[config.mk]
export PLATFORM = asap7
export DESIGN_NAME = spm_driver
export DESIGN_NICKNAME = d
export VERILOG_FILES = /design/src/rtl/spm_pkg.sv /design/src/rtl/spm_driver.sv
export SDC_FILE = /design/constraint.sdc
export NUM_CORES = 1
export LEC_CHECK = 0
export BUFFER_PORTS_ARGS = -buffer_cell BUFx4_ASAP7_75t_R
export CORE_AREA = 1 1 16 8.8
export CORNER = BC
export DETAILED_ROUTE_END_ITERATION = 12
export DIE_AREA = 0 0 17 9.8
export PLACE_DENSITY = 0.45
export SLEW_MARGIN = 20
export SYNTH_ARGS = -nofsm -noshare
export SYNTH_HDL_FRONTEND = slang
export SYNTH_SLANG_ARGS = --single-unit
[constraint.sdc]
# times in ps, capacitances in fF
create_clock -name clk -period 180 [get_ports clk]
set_clock_uncertainty 5 [all_clocks]
set_input_delay 36 -clock clk [delete_from_list [all_inputs] [get_ports clk]]
set_output_delay 36 -clock clk [all_outputs]
set_load 5 [all_outputs]
[src/rtl/spm_pkg.sv]
// spm_pkg: shared state encoding and default sizing for the serial-parallel multiplier driver
package spm_pkg;
   localparam int SPM_WIDTH   = 8;
   localparam int SPM_LAT_DEF = 1;
   typedef enum logic [1:0] {IDLE, SHIFT, DRAIN, DONE} spm_state_t;
endpackage

[src/rtl/spm_driver.sv]
// spm_driver: feeds an external serial-parallel multiplier and collects its serial product
module spm_driver
   import spm_pkg::*;
#(
   parameter int WIDTH   = SPM_WIDTH,
   parameter int SPM_LAT = SPM_LAT_DEF
) (
   input  logic                 clk,
   input  logic                 rst,
   input  logic                 in_valid,
   output logic                 in_ready,
   input  logic [WIDTH-1:0]     in_mc,
   input  logic [WIDTH-1:0]     in_mp,
   output logic [WIDTH-1:0]     spm_x,
   output logic                 spm_y,
   input  logic                 spm_p,
   output logic                 out_valid,
   input  logic                 out_ready,
   output logic [2*WIDTH-1:0]   out_data
);
   localparam int PW = 2 * WIDTH;
   localparam int CW = $clog2(PW + SPM_LAT + 1);
   spm_state_t        r_state;
   logic [CW-1:0]     r_cnt;
   logic [WIDTH-1:0]  r_x;
   logic [WIDTH-1:0]  r_mp;
   logic [PW-1:0]     r_acc;
   logic              r_y;
   logic              r_in_ready;
   logic              r_out_valid;
   logic              w_sample;
   logic              w_shift_end;
   logic              w_drain_end;
   // r_mp holds the not-yet-sent multiplier bits; shifting in its MSB sign-extends spm_y
   assign w_sample    = (r_state == SHIFT || r_state == DRAIN) && r_cnt >= CW'(SPM_LAT);
   assign w_shift_end = r_cnt == CW'(PW - 1);
   assign w_drain_end = r_cnt == CW'(PW + SPM_LAT - 1);
   assign in_ready    = r_in_ready;
   assign out_valid   = r_out_valid;
   assign out_data    = r_acc;
   assign spm_x       = r_x;
   assign spm_y       = r_y;
   // Sequencer: serialises the multiplier, counts cycles and collects product bits LSB first
   always_ff @(posedge clk or posedge rst) begin
      if (rst) begin
         r_state     <= IDLE;
         r_cnt       <= '0;
         r_x         <= '0;
         r_mp        <= '0;
         r_acc       <= '0;
         r_y         <= 1'b0;
         r_in_ready  <= 1'b1;
         r_out_valid <= 1'b0;
      end else begin
         if (w_sample) r_acc <= {spm_p, r_acc[PW-1:1]};
         case (r_state)
            IDLE: if (in_valid) begin
               r_x        <= in_mc;
               r_mp       <= {in_mp[WIDTH-1], in_mp[WIDTH-1:1]};
               r_y        <= in_mp[0];
               r_cnt      <= '0;
               r_acc      <= '0;
               r_in_ready <= 1'b0;
               r_state    <= SHIFT;
            end
            SHIFT: begin
               r_cnt <= r_cnt + 1'b1;
               r_mp  <= {r_mp[WIDTH-1], r_mp[WIDTH-1:1]};
               r_y   <= w_shift_end ? 1'b0 : r_mp[0];
               if (w_shift_end) begin
                  r_state     <= (SPM_LAT == 0) ? DONE : DRAIN;
                  r_out_valid <= (SPM_LAT == 0);
               end
            end
            DRAIN: begin
               r_cnt <= r_cnt + 1'b1;
               if (w_drain_end) begin
                  r_state     <= DONE;
                  r_out_valid <= 1'b1;
               end
            end
            DONE: if (out_ready) begin
               r_state     <= IDLE;
               r_out_valid <= 1'b0;
               r_in_ready  <= 1'b1;
            end
         endcase
      end
   end
endmodule

==> reports/results.tsv, run 1 <==
metric	value	unit
LEAKAGE	0.0196	uW
DRT M2 WL	312	um
Post-synth top cells	INVx1 (44), DFFASRHQNx1 (42), OA21x2 (20), OR3x1 (20), OA211x2 (17)	
Synth cell types	25	
crit path kind	reg2reg	
Max rail drop VDD	13.7	mV
Slew Viols, Final	0	
HP Class	in2reg	
die area	167	um^2
Crit. path cell count	5	
Die X	17	um
vias in the first global route	2042	
Post-Synthesis Cells	216	
CTS buffer count	5	
crit-path max cell delay	59	ps
Fin Hold WS	5.16	ps
CP cell instances	BUFx3, XOR2x2, AND2x2, OR3x1, OA21x2	
Yosys top cell area share	51.7	%
core region area	113	um^2
top cells by area, synth	DFFASRHQNx1 (52%), OA21x2 (6.6%), OA211x2 (6.4%), INVx1 (6.2%), OR3x1 (5.7%)	
antenna viol nets, final	0	
WL M4	67	um
sequential fraction of the synthesis area	51.7	%
GRT Util Overall	4.96	%
Routed WL	645	um
Register Area	15.9	um^2
Root Buffer Master	BUFx4	
Yosys warnings	1	
status	complete, no violations	
Achievable Freq	5.78	GHz
final worst path period share	96.1	%
sw frac	39.8	%
synthesis-stage register bit count	42	
CP bufs+invs	1	
cts-stage hold buffer count	0	
area growth from synthesis to layout	31.0	%
dpl hpwl	469	um
Skew-Pair Late Insertion Delay	42	ps
Top Family by Delay on Critical Path	flip-flops	
Initial DRT Pass Iterations	2	
Worst Path Max Fanout	4	
Nets	338	
vias per cell	5.93	
GP Congestion	0.506	
total clock sinks	42	
via count	2218	
Rows	28	
Clk network pwr share	8.1	%
Initial Util	27.2	%
fraction of layout instances using a drive strength above 1	36.5	%
most numerous cell in the Yosys netlist	INVx1	
Req. time, crit path	204	ps
WHS Path Cells	2	
Port Buffers	47	
# diodes	0	
Die H	9.80	um
GRT overflow	0	
largest net degree at the start of global routing	35	
area of the multi-input gates	11.8	um^2
share of power burned in registers	29.7	%
final cell count without fillers	374	
leading area contributor after synthesis	DFFASRHQNx1	
Power Dens Cells	61800	mW/mm^2
# IOs	48	
switching power	993	uW
Clk pin slew, worst setup/hold paths	19	ps
Worst path slowest cell	DFFASRHQNx1	
worst slew pin tran	74.0	ps
Top FF cell, synth	DFFASRHQNx1	
final cell utilization of the core	35.7	%
worst rel slew slack	76.9	%
Final Hold Viols	0	
startpoint types	register	
DRT iter0 DRCs	56	
R2R cell count	5	
H-Tree Depth	2	
Clock Tree Buf Depth	2	
post-synthesis instance area	30.8	um^2
asr flop ratio synth	100	%
post-layout min period	173	ps
internal power	1500	uW
Setup TNS	0	ps
final setup fails	0	
Worst EP arrival	197	ps
placed cells	363	
drt drc	0	
drt wl/cell	1.72	um
logic gate share of total power	62.2	%
Max Cap Violations	0	
WL M3	241	um
first-pass GRT wire length	1030	um
CTS tree	built	
RSZ-0062 raised after global routing	no	
Crit. End Element	register	
Syn Area/Cell	0.143	um^2
# fillers	599	
[layout by cell type (no fill, tap or decap), drive strengths merged, types with 2 or more instances in the layout]
master and count:
BUF 72, INV 45, DFFASRHQN 42, TIEHI 42
OR3 20, OA21 20, OA211 17, AO21 14
NAND2 12, NOR2 10, AND3 7, AOI21 3
AND2 3, OR4 2, AO32 2
[worst register-to-register path, stage delays in order (launching register included)]
cell and delay, ps:
DFFASRHQNx1 59, BUFx3 24, XOR2x2 28, AND2x2 17
OR3x1 12, OA21x2 15
[power groups by stage]
stage	clock network [uW]	logic [uW]	registers, uW
after floorplan	0	1210	727
final	203	1550	741
after CTS	208	1540	742
after global routing	218	1630	751
after detailed placement	0	1530	753
after global placement	0	1530	754
[logic make-up (layout without fill, tap and decap cells)]
kind of cell / count (synthesis) / in the layout / share of synthesized area [%]
AOI/OAI and AO/OA: 58 / 58 / 19.8
and+or+nand+nor: 57 / 57 / 17.5
buffers and inverters: 56 / 117 / 9.84
DFF: 42 / 42 / 51.7
xor gates and xnor gates: 2 / 2 / 1.09
other: 1 / 42 / 0.142
[registers in the layout, summed over array words and instances (netlist names)]
name and flops:
r_cnt 5, out_valid 1, r_state 2, r_mp 8, spm_x 8, in_ready 1
spm_y 1, out_data 16
[per-layer routing]
metal	GRT usage, %	vias to the layer above	share of wire [%]
M6	0	0	0
M2	12.9	1225	48
M3	7.16	98	37
M1	-	867	-
M4	3.17	28	10
M5	1.52	0	3.6
M7	0	-	0
[timing repair]
action	4_1_cts	5_1_grt
gates resized for setup	0	1
setup buffers	1	2
setup endpoints to repair	1	3
pin swaps	0	1
[worst paths after layout]
check,slack [ps],endpoint,startpoint
setup / recovery,7,r_cnt[1],r_state[1]
min in group asynchronous,9,r_mp[3],rst
max in group asynchronous,115,in_ready,rst
setup reg to reg,7,r_cnt[1],r_state[1]
hold reg to reg,34,spm_y,spm_y
hold / removal,5,out_data[15],spm_p
[through the flow]
step / instance area (um^2) / power (uW) / setup WS, ps
2_1_floorplan: 32.6 / 1940 / 14.5
4_1_cts: 40.1 / 2490 / 3.45
3_3_place_gp: 39.3 / 2280 / 5.49
6_report: 40.4 / 2500 / 7.08
5_1_grt: 40.4 / 2590 / 2.44
3_5_place_dp: 39.3 / 2280 / 3.29
[layout make-up]
| cell class | instances | area share [%] |
|---|---|---|
| Inverter | 44 | 4.77 |
| Tap cell | 56 | 4.04 |
| Clock inverter | 1 | 0.181 |
| Timing Repair Buffer | 65 | 16.1 |
| Tie cell | 42 | 4.55 |
| Clock buffer | 7 | 1.63 |
| Sequential cell | 42 | 39.4 |
| Multi-Input combinational cell | 117 | 29.3 |
(Power assumes the default switching activity.)
==> inputs of run 2 (changes only) <==
--- a/config.mk
+++ b/config.mk
@@ -8,6 +8,7 @@
 export BUFFER_PORTS_ARGS = -buffer_cell BUFx4_ASAP7_75t_R
 export CORE_AREA = 1 1 16 8.8
 export CORNER = BC
+export CTS_BUF_LIST = BUFx16f_ASAP7_75t_R
 export DETAILED_ROUTE_END_ITERATION = 12
 export DIE_AREA = 0 0 17 9.8
 export PLACE_DENSITY = 0.45
==> run 2 against run 1 <==
- via count shrank 0.54%
- wire length shrank 0.16%
- largest cell class unchanged
- core utilization up 0.81 points
==> reports/results.tsv, run 2 (synthesized netlist as in run 1, its figures left out) <==
metric	value	unit	change
Nets	337		was 338
first-pass GRT wire length	1040	um	was 1030 um
Worst path slowest cell	DFFASRHQNx1		unchanged
Slew Viols, Final	0		unchanged
worst reg2reg endpoint	r_cnt[1]		unchanged
antenna viol nets, final	0		unchanged
Power Dens Cells	65200	mW/mm^2	was 61800 mW/mm^2
Die X	17	um	unchanged
reg2reg start	r_state[1]		unchanged
DRT iter0 DRCs	65		was 56
largest net degree at the start of global routing	35		unchanged
drt wl/cell	1.73	um	was 1.72 um
Skew-Pair Late Insertion Delay	32	ps	was 42 ps
Clk pin slew, worst setup/hold paths	9	ps	was 19 ps
Crit. End Element	register		unchanged
Max rail drop VDD	13.9	mV	was 13.7 mV
Root Buffer Master	BUFx16f		was BUFx4
R2R setup slack	5	ps	was 7 ps
Initial Util	27.2	%	unchanged
fraction of layout instances using a drive strength above 1	35.6	%	was 36.5%
R2R cell count	5		unchanged
launch point of the worst path	r_state[1]		unchanged
CP bufs+invs	1		unchanged
Worst EP arrival	187	ps	was 197 ps
setup slack after layout	4.86	ps	was 7.08 ps
final cell utilization of the core	36.5	%	was 35.7%
Placed Area	39.3	um^2	unchanged
Setup TNS	0	ps	unchanged
max reg flops	16		unchanged
Achievable Freq	5.71	GHz	was 5.78 GHz
GRT Util Overall	5.02	%	was 4.96%
core region area	113	um^2	unchanged
commonest non-fill, non-tap cells in the layout	BUFx4 (47), INVx1 (46), DFFASRHQNx1 (42), TIEHIx1 (42)		was BUFx4 (52), INVx1 (44), DFFASRHQNx1 (42), TIEHIx1 (42)
HP Class	in2reg		unchanged
crit path kind	reg2reg		unchanged
Final Cell Area	41.3	um^2	was 40.4 um^2
Port Buffers	47		unchanged
# diodes	0		unchanged
Crit. path cell count	5		unchanged
CTS buffer count	5		unchanged
Initial DRT Pass Iterations	2		unchanged
dpl hpwl	469	um	unchanged
die area	167	um^2	unchanged
HP Start	spm_p		unchanged
worst rel slew slack	76.7	%	was 76.9%
RSZ-0062 raised after global routing	no		unchanged
Rows	28		unchanged
post-layout min period	175	ps	was 173 ps
GRT overflow	0		unchanged
Routed WL	644	um	was 645 um
Clock Tree Buf Depth	2		unchanged
CTS tree	built		unchanged
startpoint types	register		unchanged
Setup crit end	r_cnt[1]		unchanged
final worst path period share	97.3	%	was 96.1%
final setup fails	0		unchanged
drt drc	0		unchanged
status	complete, no violations		unchanged
Top Family by Delay on Critical Path	flip-flops		unchanged
Req. time, crit path	192	ps	was 204 ps
worst slew pin tran	74.6	ps	was 74.0 ps
Fin Hold WS	17.8	ps	was 5.16 ps
vias in the first global route	2056		was 2042
dpl ws	3.29	ps	unchanged
Final Hold Viols	0		unchanged
Max Cap Violations	0		unchanged
total clock sinks	42		unchanged
CP cell instances	BUFx3, XOR2x2, AND2x2, OR3x1, OA21x2		unchanged
area growth from synthesis to layout	34.0	%	was 31.0%
crit-path max cell delay	56	ps	was 59 ps
LEAKAGE	0.0207	uW	was 0.0196 uW
vias per cell	5.91		was 5.93
GP Congestion	0.506		unchanged
Worst Path Max Fanout	5		was 4
via count	2206		was 2218
H-Tree Depth	2		unchanged
# IOs	48		unchanged
commonest non-fill, non-tap cell in the layout	BUFx4		unchanged
Die H	9.80	um	unchanged
[run 2: cell types whose count changed in the layout (fill, tap and decap cells not counted)]
cell     previous run  this run
BUFx16f             0         5
BUFx2               2         0
BUFx4              52        47
BUFx4f              1         0
INVx1              44        46
[run 2: report_power, final]
| part | internal [uW] | total (uW) | leakage [uW] | switching [uW] |
|---|---|---|---|---|
| combinational | 790 | 1540 | 0.0141 | 751 |
| sequential | 627 | 746 | 0.00494 | 120 |
| clock | 258 | 403 | 0.00171 | 145 |
| total | 1670 | 2690 | 0.0207 | 1020 |
[run 2: area by class of cell]
type | count | area [um^2]
fill | 587 | 71.8
tap | 56 | 1.63
clock buffer | 5 | 1.60
clock inverter | 3 | 0.160
sequential | 42 | 15.9
timing repair buffer | 64 | 6.40
inverter | 44 | 1.92
tie | 42 | 1.84
multi-input combinational | 117 | 11.8
[run 2: per-layer routing]
metal  vias to the layer above  wire, um  global-route usage [%]
M2                        1221       311                    12.8
M3                          92       241                    7.21
M5                           0        27                    2.11
M4                          28        64                    3.03
M7                           -         0                       0
M6                           0         0                       0
M1                         865         -                       -
[run 2: timing repair]
item,in CTS,in global routing
hold buffers,0,0
endpoints found under the setup margin,1,1
resized for setup,0,0
setup buffers,1,1
pin swaps,0,1
[run 2: worst register-to-register path: stages (launching register included)]
cell and delay (ps):
DFFASRHQNx1 56, BUFx3 26, XOR2x2 29, AND2x2 17, OR3x1 12, OA21x2 15
[run 2: worst min path at each step]
| stage | end | slack [ps] | cells after the start |
|---|---|---|---|
| after floorplan | spm_y | 32 | 1 |
| after global placement | spm_y | 34 | 1 |
| after detailed placement | spm_y | 34 | 1 |
| after CTS | out_data[15] | 16 | 2 |
| final | out_data[15] | 18 | 2 |
| after global routing | out_data[15] | 15 | 2 |
[run 2: metrics by stage]
step | power, uW | instances
after global placement | 2280 | 363
after detailed placement | 2280 | 363
after global routing | 2790 | 373
after CTS | 2700 | 372
after floorplan | 1940 | 257
final | 2690 | 373
==> inputs of run 3 (changes only) <==
--- a/config.mk
+++ b/config.mk
@@ -11,6 +11,7 @@
 export CTS_BUF_LIST = BUFx16f_ASAP7_75t_R
 export DETAILED_ROUTE_END_ITERATION = 12
 export DIE_AREA = 0 0 17 9.8
+export GPL_TIMING_DRIVEN = 1
 export PLACE_DENSITY = 0.45
 export SLEW_MARGIN = 20
 export SYNTH_ARGS = -nofsm -noshare
==> constraint.sdc (replaced) <==
# times in ps, capacitances in fF
create_clock -name clk -period 220 [get_ports clk]
set_clock_uncertainty 5 [all_clocks]
set_input_delay 44 -clock clk [delete_from_list [all_inputs] [get_ports clk]]
set_output_delay 44 -clock clk [all_outputs]
set_load 5 [all_outputs]
==> run 3 against run 2 <==
- via count shrank 0.68%
- largest power group unchanged
- flip-flop and latch count is the same
- wire length shrank 3.4%
- sequential share of layout area grew 1.1 points
- clock power shrank 19%
- non-clock buffer count shrank 12
- critical path depth shrank 2
- core utilization shrank 1.0 points
==> reports/results.tsv, run 3 (synthesized netlist as in run 1, its figures left out) <==
metric	value	unit	change
status	complete, no violations		unchanged
Req. time, crit path	240	ps	was 192 ps
Initial Util	27.2	%	unchanged
LEAKAGE	0.0198	uW	was 0.0207 uW
startpoint types	register		unchanged
Crit. End Element	register		unchanged
CTS buffer count	5		unchanged
worst rel slew slack	69.5	%	was 76.7%
final setup fails	0		unchanged
Die X	17	um	unchanged
Skew-Pair Late Insertion Delay	31	ps	was 32 ps
Clk pin slew, worst setup/hold paths	8	ps	was 9 ps
# IOs	48		unchanged
share of power burned in registers	28.7	%	was 27.7%
Fin Hold WS	26.3	ps	was 17.8 ps
drt wl/cell	1.73	um	about the same
Slew Viols, Final	0		unchanged
vias per cell	6.09		was 5.91
cts-stage hold buffer count	0		unchanged
first-pass GRT wire length	994	um	was 1040 um
Achievable Freq	4.94	GHz	was 5.71 GHz
switching power	810	uW	was 1020 uW
Clk network pwr share	15.4	%	was 15.0%
# diodes	0		unchanged
via count	2191		was 2206
sw frac	38.2	%	was 37.7%
Final Hold Viols	0		unchanged
DRT iter0 DRCs	47		was 65
Nets	325		was 337
commonest non-fill, non-tap cells in the layout	BUFx4 (47), INVx1 (44), DFFASRHQNx1 (42), TIEHIx1 (42)		was BUFx4 (47), INVx1 (46), DFFASRHQNx1 (42), TIEHIx1 (42)
vias in the first global route	2064		was 2056
# fillers	558		was 587
Final Power	2120	uW	was 2690 uW
dpl hpwl	446	um	was 469 um
final cell utilization of the core	35.5	%	was 36.5%
Power Dens Cells	52800	mW/mm^2	was 65200 mW/mm^2
CTS tree	built		unchanged
post-layout min period	203	ps	was 175 ps
area of the multi-input gates	11.8	um^2	unchanged
internal power	1310	uW	was 1670 uW
Post-CTS Setup Bufs	0		was 1
logic gate share of total power	55.9	%	was 57.3%
max reg flops	16		unchanged
worst slew pin tran	97.5	ps	was 74.6 ps
largest net degree at the start of global routing	34		was 35
Port Buffers	47		unchanged
Setup TNS	0	ps	unchanged
GRT Util Overall	4.69	%	was 5.02%
Max rail drop VDD	12.2	mV	was 13.9 mV
Clock Tree Buf Depth	2		unchanged
GRT overflow	0		unchanged
fraction of layout instances using a drive strength above 1	33.6	%	was 35.6%
crit path kind	reg2reg		unchanged
H-Tree Depth	2		unchanged
Root Buffer Master	BUFx16f		unchanged
post-CTS sizing	0		unchanged
Die H	9.80	um	unchanged
Register Area	15.9	um^2	unchanged
Routed WL	622	um	was 644 um
RSZ-0062 raised after global routing	no		unchanged
Initial DRT Pass Iterations	3		was 2
die area	167	um^2	unchanged
Max Cap Violations	0		unchanged
Rows	28		unchanged
core region area	113	um^2	unchanged
Worst Path Max Fanout	18		was 5
final worst path period share	92.1	%	was 97.3%
area growth from synthesis to layout	30.3	%	was 34.0%
GP Congestion	0.521		was 0.506
antenna viol nets, final	0		unchanged
total clock sinks	42		unchanged
commonest non-fill, non-tap cell in the layout	BUFx4		unchanged
Worst EP arrival	223	ps	was 187 ps
HP Class	in2reg		unchanged
drt drc	0		unchanged
run 3: power groups by stage:
stage,Combinational (uW),Sequential (uW),Clock [uW]
global placement,1190,613,0
floorplan,993,595,0
finish,1180,608,327
global route,1240,616,340
CTS,1190,608,332
detailed placement,1190,612,0
run 3: cell type report:
cell class	count	share of cell area, %
clock buffers	5	3.99
clock inverters	2	0.327
inverters	44	4.79
multi-input cells	117	29.4
flip-flops and latches	42	39.7
well taps	56	4.07
tie cells	42	4.58
repair buffers	52	13.2
run 3: final timing paths:
kind,start,endpoint,slack (ps),cells after the start
min in group asynchronous,rst,r_mp[6],34,3
max reg2reg,r_state[0],out_data[9],17,3
max in group asynchronous,rst,in_ready,140,3
max,r_state[0],out_data[9],17,3
min,spm_p,out_data[15],26,2
min reg2reg,spm_y,spm_y,35,1
run 3: through the flow:
stage,std cells,cell area [um^2],setup slack (ps)
finish,360,40.2,17.4
global route,360,40.2,7.34
CTS,360,40.2,17.8
detailed placement,353,38.4,19.2
global placement,353,38.4,21.4
floorplan,257,32.6,54.5
run 3: worst max-delay path: stages (launching register included):
cell and delay, ps:
DFFASRHQNx1 60, XNOR2x1 53, NOR2x2 41, OA211x2 34
run 3: layer usage:
metal	routed length [um]	vias up	part of all wire [%]	GRT usage (%)
M1	-	839	-	-
M2	295	1221	47	11.8
M3	239	104	38	6.92
M4	67	27	11	3.34
M5	19	0	3.1	1.39
M6	0	0	0	0
M7	0	-	0	0
